## src/rtl/alu_result_stage.sv

```systemverilog
// Registered ALU result stage: two-entry skid buffer with zero/negative flags stored at capture.
// Optional feature macro ALU_RESULT_STAGE_PARITY_EN adds a stored even-parity bit on out_parity.
//
// state | meaning
// EMPTY | no entry held, out_valid low
// ONE   | MAIN holds the head entry
// FULL  | MAIN holds head, SKID holds the next entry, in_ready low
module alu_result_stage #(
  parameter int BUS_WIDTH = 8,
  parameter int TAG_WIDTH = 4
) (
  input  logic                 clk,
  input  logic                 rst,
  input  logic                 flush,
  input  logic                 in_valid,
  output logic                 in_ready,
  input  logic [BUS_WIDTH-1:0] in_result,
  input  logic [TAG_WIDTH-1:0] in_tag,
  output logic                 out_valid,
  input  logic                 out_ready,
  output logic [BUS_WIDTH-1:0] out_result,
  output logic [TAG_WIDTH-1:0] out_tag,
  output logic                 out_zero,
`ifdef ALU_RESULT_STAGE_PARITY_EN
  output logic                 out_parity,
`endif
  output logic                 out_neg
);

  localparam logic [1:0] EMPTY = 2'b00;
  localparam logic [1:0] ONE   = 2'b01;
  localparam logic [1:0] FULL  = 2'b10;

  logic [1:0]           state_q;
  logic [1:0]           state_nxt;
  logic                 push;
  logic                 pop;
  logic                 load_main_in;
  logic                 load_skid_in;
  logic                 load_main_skid;
  logic                 in_zero;
  logic                 in_neg;
  logic [BUS_WIDTH-1:0] skid_result;
  logic [TAG_WIDTH-1:0] skid_tag;
  logic                 skid_zero;
  logic                 skid_neg;

  assign push    = in_valid & in_ready;
  assign pop     = out_valid & out_ready;
  assign in_zero = (in_result == '0);
  assign in_neg  = in_result[BUS_WIDTH-1];

  always_ff @(posedge clk or posedge rst) begin
    if (rst) begin
      state_q  <= EMPTY;
      in_ready <= 1'b1;
    end else begin
      state_q  <= state_nxt;
      in_ready <= (state_nxt != FULL);
    end
  end

  always_comb begin
    state_nxt = state_q;
    if (flush) begin
      state_nxt = EMPTY;
    end else begin
      case (state_q)
        EMPTY: if (push) state_nxt = ONE;
        ONE: begin
          if (push && !pop)      state_nxt = FULL;
          else if (!push && pop) state_nxt = EMPTY;
        end
        FULL:    if (pop) state_nxt = ONE;
        default: state_nxt = EMPTY;
      endcase
    end
  end

  // Flush suppresses all loads so a discarded push never reaches storage.
  always_comb begin
    out_valid      = (state_q == ONE) || (state_q == FULL);
    load_main_in   = 1'b0;
    load_skid_in   = 1'b0;
    load_main_skid = 1'b0;
    if (!flush) begin
      case (state_q)
        EMPTY: load_main_in = push;
        ONE: begin
          load_main_in = push & pop;
          load_skid_in = push & ~pop;
        end
        FULL:    load_main_skid = pop;
        default: ;
      endcase
    end
  end

  always_ff @(posedge clk or posedge rst) begin
    if (rst) begin
      out_result  <= '0;
      out_tag     <= '0;
      out_zero    <= 1'b0;
      out_neg     <= 1'b0;
      skid_result <= '0;
      skid_tag    <= '0;
      skid_zero   <= 1'b0;
      skid_neg    <= 1'b0;
    end else begin
      if (load_main_in) begin
        out_result <= in_result;
        out_tag    <= in_tag;
        out_zero   <= in_zero;
        out_neg    <= in_neg;
      end else if (load_main_skid) begin
        out_result <= skid_result;
        out_tag    <= skid_tag;
        out_zero   <= skid_zero;
        out_neg    <= skid_neg;
      end
      if (load_skid_in) begin
        skid_result <= in_result;
        skid_tag    <= in_tag;
        skid_zero   <= in_zero;
        skid_neg    <= in_neg;
      end
    end
  end

`ifdef ALU_RESULT_STAGE_PARITY_EN
  logic skid_parity;

  always_ff @(posedge clk or posedge rst) begin
    if (rst) begin
      out_parity  <= 1'b0;
      skid_parity <= 1'b0;
    end else begin
      if (load_main_in)        out_parity <= ^in_result;
      else if (load_main_skid) out_parity <= skid_parity;
      if (load_skid_in)        skid_parity <= ^in_result;
    end
  end
`endif

endmodule
```

## config.mk

```make
export PLATFORM = asap7
export DESIGN_NAME = alu_result_stage
export DESIGN_NICKNAME = d
export VERILOG_FILES = /design/src/rtl/alu_result_stage.sv
export SDC_FILE = /design/constraint.sdc
export NUM_CORES = 1
export LEC_CHECK = 0
export ABC_AREA = 1
export BUFFER_PORTS_ARGS = -buffer_cell BUFx4_ASAP7_75t_R
export CAP_MARGIN = 20
export CORE_MARGIN = 1.2
export CORE_UTILIZATION = 45
export CORNER = TC
export CTS_CLUSTER_DIAMETER = 25
export DETAILED_ROUTE_END_ITERATION = 12
export PLACE_DENSITY = 0.68
export SLEW_MARGIN = 20
export SYNTH_ARGS = -nofsm -noshare
export SYNTH_HDL_FRONTEND = slang
export SYNTH_SLANG_ARGS = --single-unit
export TNS_END_PERCENT = 30
```

## constraint.sdc

```tcl
# times in ps, capacitances in fF
create_clock -name clk -period 270 [get_ports clk]
set_input_delay 13.5 -clock clk [delete_from_list [all_inputs] [get_ports clk]]
set_output_delay 13.5 -clock clk [all_outputs]
set_load 2 [all_outputs]
```

==> results of run 1 <==
-- stage by stage --
stage / setup WS [ps] / utilization (%) / instance area (um2)
floorplan: 38.5 / - / 25.4
global placement: 15.2 / 59.2 / 30.3
detailed placement: 9.44 / 59.2 / 30.3
CTS: 8.26 / 63.0 / 32.2
global route: 2.51 / 63.3 / 32.4
finish: 7.24 / 63.3 / 32.4
-- cells in the mapped netlist --
library cell,n
NAND2x1,36
DFFASRHQNx1,29
INVx1,28
NOR2x1,16
OA21x2,14
OAI21x1,11
AOI22x1,10
AOI21x1,6
BUFx2,3
BUFx6f,3
INVx2,3
NAND2x2,3
NOR3x1,3
BUFx3,2
AND2x2,1
AND3x1,1
BUFx5,1
NOR2x2,1
TIEHIx1,1
XOR2x2,1
-- sequential cells by signal (all words and copies together), names as in the netlist --
register	flops
in_ready	1
out_result	8
out_tag	4
out_zero	1
skid_result	8
skid_tag	4
skid_zero	1
state_q	2
-- logic make-up after synthesis --
| group | synth area share [%] |
|---|---|
| buffers and inverters | 9.70 |
| AO/OA/AOI/OAI | 20.1 |
| AND/OR/NAND/NOR | 23.9 |
| other | 0.181 |
| flip-flops | 45.4 |
| XOR/XNOR | 0.663 |
-- repair_timing --
item | in CTS | in global routing
hold endpoints to repair | 36 | 0
setup buffers | 0 | 2
hold buffers | 14 | 0
setup endpoints to repair | 0 | 6
-- cell usage in the layout (no fill, tap or decap), types with 2 or more instances in the layout --
| cell type | instances |
|---|---|
| NAND2x1 | 36 |
| BUFx4 | 32 |
| DFFASRHQNx1 | 29 |
| TIEHIx1 | 29 |
| INVx1 | 28 |
| BUFx2 | 19 |
| NOR2x1 | 16 |
| OA21x2 | 14 |
| BUFx3 | 12 |
| OAI21x1 | 11 |
| AOI22x1 | 10 |
| AOI21x1 | 6 |
| INVx2 | 3 |
| NAND2x2 | 3 |
| NOR3x1 | 3 |
| BUFx8 | 2 |
-- power by group through the flow --
stage / logic (mW) / clock network (mW) / registers, mW
2_1_floorplan: 0.0964 / 0 / 0.169
3_3_place_gp: 0.133 / 0 / 0.171
3_5_place_dp: 0.135 / 0 / 0.171
4_1_cts: 0.139 / 0.104 / 0.168
5_1_grt: 0.146 / 0.108 / 0.169
6_report: 0.139 / 0.103 / 0.167
-- layout make-up --
| type | count | share of cell area, % |
|---|---|---|
| tap | 52 | 4.68 |
| multi-input combinational | 103 | 33.4 |
| tie | 29 | 3.92 |
| clock buffer | 8 | 2.84 |
| inverter | 31 | 4.32 |
| sequential | 29 | 33.9 |
| timing repair buffer | 59 | 16.9 |
-- final timing paths --
path                                  endpoint  slack, ps  cells after the start
max in group asynchronous          skid_tag[0]        171                      4
min in group asynchronous           out_tag[1]         11                      3
worst min register to register  skid_result[3]         70                      2
worst max-delay path               skid_tag[1]          7                      5
worst min-delay path                out_tag[1]          5                      4
worst max register to register     skid_tag[1]          7                      5
-- per-layer routing --
layer	global-route usage (%)	part of all wire (%)	vias to the layer above	wire, um
M3	12.1	48	85	223
M6	0	0	0	0
M1	-	-	673	-
M2	13.6	39	951	181
M5	2.44	4.8	0	22
M7	0	0	-	0
M4	2.39	7.2	24	33
-- worst reg2reg max path, stage delays in order, from the launching register on --
cell	delay (ps)
DFFASRHQNx1	89
NAND2x1	35
NOR2x2	26
NAND2x2	16
BUFx3	38
OA21x2	42
==> impl_summary.txt, run 1 <==
----------------------------------------------------
[Run status]
  Status ... completed

[Finish]
  Storage element area ... 11.0 um2
  Net count, final ... 275
  Fraction of layout cells with a size suffix above 1 ... 34.7%
  Antenna fix cells ... 0
  Fillers ... 283
  Area taken by multi-input logic gates ... 10.8 um2
  Layout Area Growth over Synthesis ... 33.9%
  Post-Layout Cell Count ... 311

[Power and ir drop]
  Sequential fraction of design power ... 40.9%
  Overall Power ... 409 uW
  Proportion of power drawn by the clock network ... 25.2%
  Switching Fraction ... 31.9%
  Pleak ... 22.8 nW
  Total net switching power ... 131 uW
  Internal power ... 278 uW
  Part of the power in combinational logic ... 33.9%
  Pwr/cell area ... 12600 nW/um2
  Maximum ir drop on the vdd rail ... 2350 uV

[CTS]
  Clock network latency to the later pin of the worst-skew pair ... 50 ps
  Clk pin slew, worst setup/hold paths ... 30 ps
  CTS Root Buffer Type ... BUFx2
  Cts bufs inserted ... 5
  Clock tree from TritonCTS ... built
  H-Tree Level Count ... 2
  CTS-repair resized insts ... 0
  TritonCTS Sinks ... 29
  Bufs on Longest Clock Path ... 2

[Floorplan]
  Row cnt ... 26
  Die X ... 9.73 um
  Placeable core area ... 51.2 um2
  Initial core utilization ... 47.3%
  Number of top-level pins ... 33
  DIE HEIGHT ... 9.73 um
  Overall die area ... 94.7 um2

[Global routing]
  Largest net degree at the start of global routing ... 19
  Overall fraction of global-route tracks in use ... 6.27%
  Global-route wire length before repair ... 772 um
  Via count of the first global-routing pass ... 1668
  Aggregate global routing overflow ... 0

[STA]
  Final setup skew ... 4.36 ps
  Pins over their slew limit ... 0
  Total negative slack ... 0 ps
  Worst slew pin tran ... 118 ps
  Highest attainable clock frequency ... 3810 MHz
  Minimum clock period ... 263 ps
  Final setup vio count ... 0
  Share of the cycle needed by the critical path after routing ... 97.3%
  Final Hold Fails ... 0
  RSZ-0062 raised after global routing ... false
  Post-Route Hold Slack ... 5.31 ps
  Worst relative slew slack ... 63.1%

[Placed design]
  Placer's final routability congestion estimate ... 0.536
  Total instance count after detailed placement ... 287
  Total half-perimeter wirelength after legalization and detailed placement ... 345 um
  Count of input and output buffers ... 32

[Yosys]
  Number of distinct standard cells referenced by the synthesized netlist ... 20
  Leading area contributor after synthesis ... DFFASRHQNx1
  Seq/Total Area, Yosys ... 45.4%
  Cell types with the largest area share after synthesis ... DFFASRHQNx1 45%, NAND2x1 13%, AOI22x1 6.0%, OA21x2 5.9%, NOR2x1 5.8%
  Synthesis warning total ... 1
  Gate count after technology mapping ... 173
  Synthesized cell area ... 24.2 um2
  Mean post-synth cell area ... 0.140 um2
  Portion of synthesized cell area occupied by the leading cell type ... 45.4%
  Seq cells post-synth ... 29

[Critical path]
  Arrival time reported for the critical path endpoint ... 295 ps
  Worst setup path category ... register to register
  Worst path bufs/invs ... 1
  Data required time at the worst endpoint ... 302 ps
  Startpoint of the lowest-slack register-to-register path ... state_q[1]
  Cell with the biggest individual delay on the critical path ... DFFASRHQNx1
  Highest cell delay on the worst timing path ... 89 ps
  Startpoint of the most critical setup path ... state_q[1]
  Kind of cell with the highest combined delay on the critical path ... flip-flops
  Nature of the critical path endpoint ... register
  Worst Path Max Fanout ... 18
  Setup crit start kind ... register
  Ordered cell list for the critical path ... NAND2x1 -> NOR2x2 -> NAND2x2 -> BUFx3 -> OA21x2

[Route]
  Detailed-route DRC error count ... 0
  Number of detailed-route iterations in the first pass ... 2
  Total length of routed wires ... 461 um
  Post-DRT Antenna Nets ... 0
  Average via count per standard cell ... 5.57
  First-iteration detailed-routing DRC count ... 21
  Routed vias ... 1733
  Wirelength per Cell ... 1.48 um

[Job]
  Max-cap violations ... 0

[Worst hold path]
  Beginning of the worst hold path ... in_tag[1]
  HP Class ... input pin to register

----------------------------------------------------
No activity file was read; power rests on OpenSTA's default activity.
==> run 2: changes to the inputs <==
SETUP_SLACK_MARGIN = 30.0   (was not set)
clock period = 250 ps   (was 270 ps; I/O delays follow)
==> impl_summary.txt, run 2 (synthesized netlist as in run 1, its figures left out) <==
----------------------------------------------------
[CTS]
  H-Tree Level Count ... 2 (unchanged)
  Clock network latency to the later pin of the worst-skew pair ... 50 ps (about the same)
  TritonCTS Sinks ... 29 (unchanged)
  CTS Root Buffer Type ... BUFx2
  Clk pin slew, worst setup/hold paths ... 31 ps (about the same)
  Cts bufs inserted ... 5 (unchanged)
  Bufs on Longest Clock Path ... 2 (unchanged)
  Clock tree from TritonCTS ... built

[Run status]
  Status ... completed

[Global routing]
  Global-route wire length before repair ... 810 um (+4.9%)
  Largest net degree at the start of global routing ... 30 (+11)
  Via count of the first global-routing pass ... 1771 (+6.2%)
  Overall fraction of global-route tracks in use ... 6.49% (+0.23 points)
  Aggregate global routing overflow ... 0 (unchanged)

[Placed design]
  Placer's final routability congestion estimate ... 0.538 (+0.35%)
  Setup slack after placement ... 12.7 ps (+3.28 ps)
  Total half-perimeter wirelength after legalization and detailed placement ... 336 um (-2.6%)
  Count of input and output buffers ... 32 (unchanged)
  Placed standard-cell area ... 30.5 um2 (+0.67%)

[Worst hold path]
  HP Class ... input pin to register
  Beginning of the worst hold path ... in_result[4]

[Job]
  Max-cap violations ... 0 (unchanged)

[Floorplan]
  Number of top-level pins ... 33 (unchanged)
  Row cnt ... 26 (unchanged)
  Overall die area ... 94.7 um2 (unchanged)
  DIE HEIGHT ... 9.73 um (unchanged)
  Placeable core area ... 51.2 um2 (unchanged)
  Die X ... 9.73 um (unchanged)
  Initial core utilization ... 47.3% (unchanged)

[Route]
  Number of detailed-route iterations in the first pass ... 2 (unchanged)
  Post-DRT Antenna Nets ... 0 (unchanged)
  Detailed-route DRC error count ... 0 (unchanged)
  Total length of routed wires ... 470 um (+2.0%)
  Routed vias ... 1749 (+0.92%)
  First-iteration detailed-routing DRC count ... 20 (-4.8%)
  Wirelength per Cell ... 1.49 um (+0.66%)
  Average via count per standard cell ... 5.55 (-0.36%)

[Critical path]
  Minimum setup slack among reg-to-reg paths ... 18 ps (+11 ps)
  Data required time at the worst endpoint ... 282 ps (-20 ps)
  Startpoint of the most critical setup path ... state_q[1]
  Nature of the critical path endpoint ... register
  Worst Path Max Fanout ... 7 (-11)
  Arrival time reported for the critical path endpoint ... 264 ps (-31 ps)
  Startpoint of the lowest-slack register-to-register path ... state_q[1]
  Setup crit start kind ... register
  Cell with the biggest individual delay on the critical path ... DFFASRHQNx1
  Worst setup path category ... register to register
  Ordered cell list for the critical path ... AOI21x1 -> BUFx3 -> NAND2x2 -> BUFx12f -> NAND2x1 -> OA21x2
  Highest cell delay on the worst timing path ... 79 ps (-10 ps)

[STA]
  Worst relative slew slack ... 72.1% (+9.1 points)
  Share of the cycle needed by the critical path after routing ... 92.7% (-4.6 points)
  Highest attainable clock frequency ... 4320 MHz (+13%)
  Worst slew pin tran ... 89.1 ps (-29.1 ps)
  Minimum clock period ... 232 ps (-31.1 ps)
  Total negative slack ... 0 ps (unchanged)
  RSZ-0062 raised after global routing ... true
  Pins over their slew limit ... 0 (unchanged)
  Final Hold Fails ... 0 (unchanged)
  Worst-case setup margin in the final layout ... 18.3 ps (+11.1 ps)
  Final setup vio count ... 0 (unchanged)
  Final setup skew ... 4.31 ps (-0.0415 ps)

[Finish]
  Antenna fix cells ... 0 (unchanged)
  Commonest non-fill, non-tap cell in the layout ... BUFx4
  Fraction of layout cells with a size suffix above 1 ... 38.0% (+3.3 points)
  Layout Utilization ... 65.2% (+1.9 points)
  Finished Cell Area ... 33.4 um2 (+3.0%)
  Net count, final ... 279 (+1.5%)
  Layout Area Growth over Synthesis ... 37.9%
  Biggest registers after layout ... out_result (8), skid_result (8)
  Commonest non-fill, non-tap cells in the layout ... 31 x BUFx4, 30 x NAND2x1, 29 x DFFASRHQNx1, 29 x TIEHIx1, 28 x INVx1

[Power and ir drop]
  Pleak ... 24.9 nW (+9.3%)
  Maximum ir drop on the vdd rail ... 3150 uV (+34%)
  Pwr/cell area ... 13200 nW/um2 (+4.9%)

----------------------------------------------------
==> run 2: cell types whose count changed in the layout (fill, tap and decap cells not counted), sizes merged <==
cell	change
BUF	+4
==> run 2: stage by stage <==
stage / std cells / hold WS (ps) / total power, mW
3_3_place_gp: 288 / 44.6 / 0.328
5_1_grt: 315 / 2.85 / 0.458
6_report: 315 / 4.74 / 0.442
4_1_cts: 315 / 2.43 / 0.445
2_1_floorplan: 201 / 18.0 / 0.287
3_5_place_dp: 288 / 44.8 / 0.331
==> run 2: power breakdown <==
part           internal, mW  switching, mW  total (mW)
Clock                0.0575         0.0467       0.104
Combinational        0.0788         0.0751       0.154
Sequential            0.163         0.0209       0.184
Total                 0.299          0.143       0.442
==> run 2: timing repair <==
action	in CTS	in global routing
setup endpoints to repair	27	27
gates resized for setup	13	0
hold endpoints to repair	28	0
pin swaps	8	2
hold buffers	13	0
setup buffers	4	0
gates cloned	2	0
==> run 2: area by class of cell <==
| type | count | area (um2) |
|---|---|---|
| tie cells | 29 | 1.27 |
| multi-input cells | 103 | 11.2 |
| well taps | 52 | 1.52 |
| inverters | 31 | 1.40 |
| fillers | 280 | 17.8 |
| repair buffers | 63 | 6.18 |
| flip-flops and latches | 29 | 11.0 |
| clock buffers | 8 | 0.846 |
==> run 2: path summary, 6_finish.rpt <==
kind                                  end  cells after the start
max                        skid_result[5]                      6
min                         out_result[4]                      4
max reg2reg                skid_result[5]                      6
min reg2reg                    out_tag[2]                      3
max in group asynchronous        in_ready                      4
min in group asynchronous   out_result[1]                      4
==> run 2: worst max-delay path: cells and delay by family (launching register included) <==
kind	cells	cell delay, ps
DFF	1	79
buffers and inverters	2	52
and+or+nand+nor	2	27
AOI/OAI and AO/OA	2	53
==> run 2: metal layers <==
| metal | up-vias | wire [um] | track usage [%] |
|---|---|---|---|
| M1 | 681 | - | - |
| M5 | 0 | 20 | 2.22 |
| M4 | 24 | 36 | 2.18 |
| M7 | - | 0 | 0 |
| M3 | 84 | 235 | 13.0 |
| M6 | 0 | 0 | 0 |
| M2 | 960 | 177 | 14.1 |
==> run 3: changes to the inputs <==
ABC_AREA = not set   (was 1)
GPL_TIMING_DRIVEN = 1   (was not set)
==> impl_summary.txt, run 3 <==
----------------------------------------------------
[Run status]
  Status ... complete, but fails checks
  Violated checks ... setup timing

[STA]
  Minimum clock period ... 253 ps (+21.2 ps)
  Worst-case setup margin in the final layout ... -2.86 ps (-21.2 ps)
  Worst slew pin tran ... 126 ps (+37.1 ps)
  Post-Route Hold Slack ... 6.29 ps (+1.55 ps)
  Total negative slack ... -17.1 ps (-17.1 ps)
  Final Hold Fails ... 0 (unchanged)
  Final setup vio count ... 13 (+13)
  Worst relative slew slack ... 60.5% (-12 points)
  Pins over their slew limit ... 0 (unchanged)
  Highest attainable clock frequency ... 3950 MHz (-8.4%)
  Share of the cycle needed by the critical path after routing ... 101% (+8.5 points)
  Final setup skew ... 4.36 ps (+0.0496 ps)
  RSZ-0062 raised after global routing ... true

[Placed design]
  Setup slack after placement ... -4.91 ps (-17.6 ps)
  Total half-perimeter wirelength after legalization and detailed placement ... 328 um (-2.3%)
  Count of input and output buffers ... 32 (unchanged)
  Placer's final routability congestion estimate ... 0.540 (+0.37%)

[Floorplan]
  Placeable core area ... 50.0 um2 (-2.2%)
  DIE HEIGHT ... 9.58 um (-1.6%)
  Number of top-level pins ... 33 (unchanged)
  Initial core utilization ... 46.4% (-0.91 points)
  Die X ... 9.58 um (-1.6%)
  Row cnt ... 26 (unchanged)
  Overall die area ... 91.8 um2 (-3.1%)

[Yosys]
  Cell types with the largest area share after synthesis ... DFFASRHQNx1 47%, AO31x2 9.0%, NAND2x1 7.9%, OA21x2 6.6%, INVx1 4.7%
  Mean post-synth cell area ... 0.148 um2 (+5.7%)
  Number of distinct standard cells referenced by the synthesized netlist ... 25 (+25%)
  Post-synth top flop ... DFFASRHQNx1
  Gate count after technology mapping ... 157 (-9.2%)
  Cell types with the highest counts after synthesis ... 29 x DFFASRHQNx1, 25 x INVx1, 21 x NAND2x1
  Portion of synthesized cell area occupied by the leading cell type ... 47.4% (+1.9 points)
  Most frequent cell after synthesis ... DFFASRHQNx1
  Synthesized cell area ... 23.2 um2 (-4.1%)
  Leading area contributor after synthesis ... DFFASRHQNx1
  Synthesis warning total ... 1 (unchanged)
  Seq/Total Area, Yosys ... 47.4% (+1.9 points)
  Share of async-settable or async-resettable flops after synthesis ... 100% (unchanged)
  Seq cells post-synth ... 29 (unchanged)

[Critical path]
  Arrival time reported for the critical path endpoint ... 287 ps (+23 ps)
  Data required time at the worst endpoint ... 284 ps (+2 ps)
  Worst Path Max Fanout ... 8 (+1)
  Worst setup path category ... register to register
  Nature of the critical path endpoint ... register
  Setup crit start kind ... register

[Finish]
  Net count, final ... 260 (-6.8%)
  Storage element area ... 11.0 um2 (unchanged)
  Fraction of layout cells with a size suffix above 1 ... 46.9% (+8.9 points)
  Commonest non-fill, non-tap cell in the layout ... BUFx4
  Layout Area Growth over Synthesis ... 38.6%
  Antenna fix cells ... 0 (unchanged)
  Fillers ... 265 (-5.4%)
  Biggest registers after layout ... out_result (8), skid_result (8)
  Area taken by multi-input logic gates ... 10.6 um2 (-5.2%)
  Layout Utilization ... 64.3% (-0.91 points)
  Commonest non-fill, non-tap cells in the layout ... 31 x BUFx4, 29 x DFFASRHQNx1, 29 x TIEHIx1

[CTS]
  Bufs on Longest Clock Path ... 2 (unchanged)
  TritonCTS Sinks ... 29 (unchanged)
  CTS Root Buffer Type ... BUFx2
  Clk pin slew, worst setup/hold paths ... 29 ps (-2 ps)
  Cts bufs inserted ... 5 (unchanged)
  H-Tree Level Count ... 2 (unchanged)
  Clock network latency to the later pin of the worst-skew pair ... 49 ps (about the same)
  Clock tree from TritonCTS ... built

[Global routing]
  Via count of the first global-routing pass ... 1642 (-7.3%)
  Global-route wire length before repair ... 736 um (-9.1%)
  Largest net degree at the start of global routing ... 31 (+3.3%)
  Aggregate global routing overflow ... 0 (unchanged)
  Overall fraction of global-route tracks in use ... 6.34% (-0.15 points)

[Route]
  M4 routed WL ... 49 um (+36%)
  Total length of routed wires ... 458 um (-2.6%)
  DR top layer ... M5
  Routed vias ... 1700 (-2.8%)
  M3 layer wire length in the routed design ... 231 um (-1.7%)
  Wirelength per Cell ... 1.55 um (+4.1%)
  Detailed-route DRC error count ... 0 (unchanged)
  Length of routed wiring on M2 ... 159 um (-10%)
  First-iteration detailed-routing DRC count ... 2 (-90%)
  Post-DRT Antenna Nets ... 0 (unchanged)
  Number of detailed-route iterations in the first pass ... 2 (unchanged)
  Average via count per standard cell ... 5.76 (+3.8%)

[Power and ir drop]
  Pleak ... 24.0 nW (-3.8%)
  Sequential fraction of design power ... 42.6% (+1.0 points)
  Pwr/cell area ... 13400 nW/um2 (+1.0%)
  Total net switching power ... 135 uW (-5.6%)
  Proportion of power drawn by the clock network ... 19.4% (-4.2 points)
  Internal power ... 296 uW (-1.1%)
  Part of the power in combinational logic ... 38.0% (+3.2 points)
  Maximum ir drop on the vdd rail ... 2740 uV (-13%)
  Switching Fraction ... 31.3% (-0.99 points)

[Worst hold path]
  HP Class ... input pin to register

[Job]
  Max-cap violations ... 0 (unchanged)

----------------------------------------------------
==> run 3: cell types whose count changed after synthesis, sizes merged, moves of 9 or more <==
| cell | change |
|---|---|
| NAND2 | -17 |
| AND3 | +9 |
| AOI22 | -10 |
| OR2 | +10 |
| NOR2 | -14 |
| AO31 | +9 |
| OAI21 | -11 |
==> run 3: worst max-delay path, stage by stage (launching register included) <==
cell         delay, ps
DFFASRHQNx1         73
NOR2x1              18
OR5x2               74
NAND2x2             21
BUFx6f              25
AO31x2              23
==> run 3: worst paths after layout <==
kind | startpoint | end | slack (ps) | depth (start not counted)
setup / recovery | state_q[0] | out_result[2] | -3 | 5
hold / removal | in_result[5] | skid_result[5] | 6 | 3
setup reg to reg | state_q[0] | out_result[2] | -3 | 5
hold reg to reg | skid_result[7] | skid_result[7] | 67 | 2
max in group asynchronous | rst | out_result[1] | 151 | 4
min in group asynchronous | rst | skid_result[6] | 11 | 3
==> run 3: kinds of logic (layout without fill, tap and decap cells) <==
family	count (synthesis)	in the layout	share of synthesized area, %
buffers and inverters	34	92	8.17
other	1	29	0.188
flip-flops	29	29	47.4
XOR/XNOR	1	1	0.691
AO/OA/AOI/OAI	34	34	20.7
AND/OR/NAND/NOR	58	58	22.9
==> run 3: power groups by stage <==
stage	Combinational, mW	Clock (mW)	Sequential [mW]
3_3_place_gp	0.150	0	0.185
5_1_grt	0.172	0.0893	0.185
6_report	0.164	0.0835	0.183
2_1_floorplan	0.108	0	0.184
4_1_cts	0.159	0.0836	0.184
3_5_place_dp	0.152	0	0.185
==> run 3: layout make-up <==
class,instances,area share [%]
flip-flops and latches,29,34.2
multi-input cells,93,32.9
repair buffers,60,19.0
well taps,52,4.71
tie cells,29,3.94
inverters,25,3.40
clock buffers,7,1.90
==> run 3: metal layers <==
layer,up-vias,GRT usage [%]
M7,-,0
M6,0,0
M5,0,2.31
M4,24,2.81
M3,101,12.7
M2,917,13.2
M1,658,-
==> run 3: through the flow <==
stage,std cells,power [mW],cell area [um2]
final,295,0.430,32.2
after global routing,295,0.447,32.2
after CTS,290,0.427,31.4
after detailed placement,267,0.338,29.2
after global placement,267,0.335,29.2
after floorplan,185,0.292,24.6
==> run 3: what timing repair did <==
item                                    in CTS  in global routing
resized for setup                            8                  7
pin swaps                                    7                  5
endpoints found under the hold margin       25                  0
gates cloned                                 0                  2
setup buffers                                2                  3
endpoints found under the setup margin      27                 27
hold buffers                                14                  0
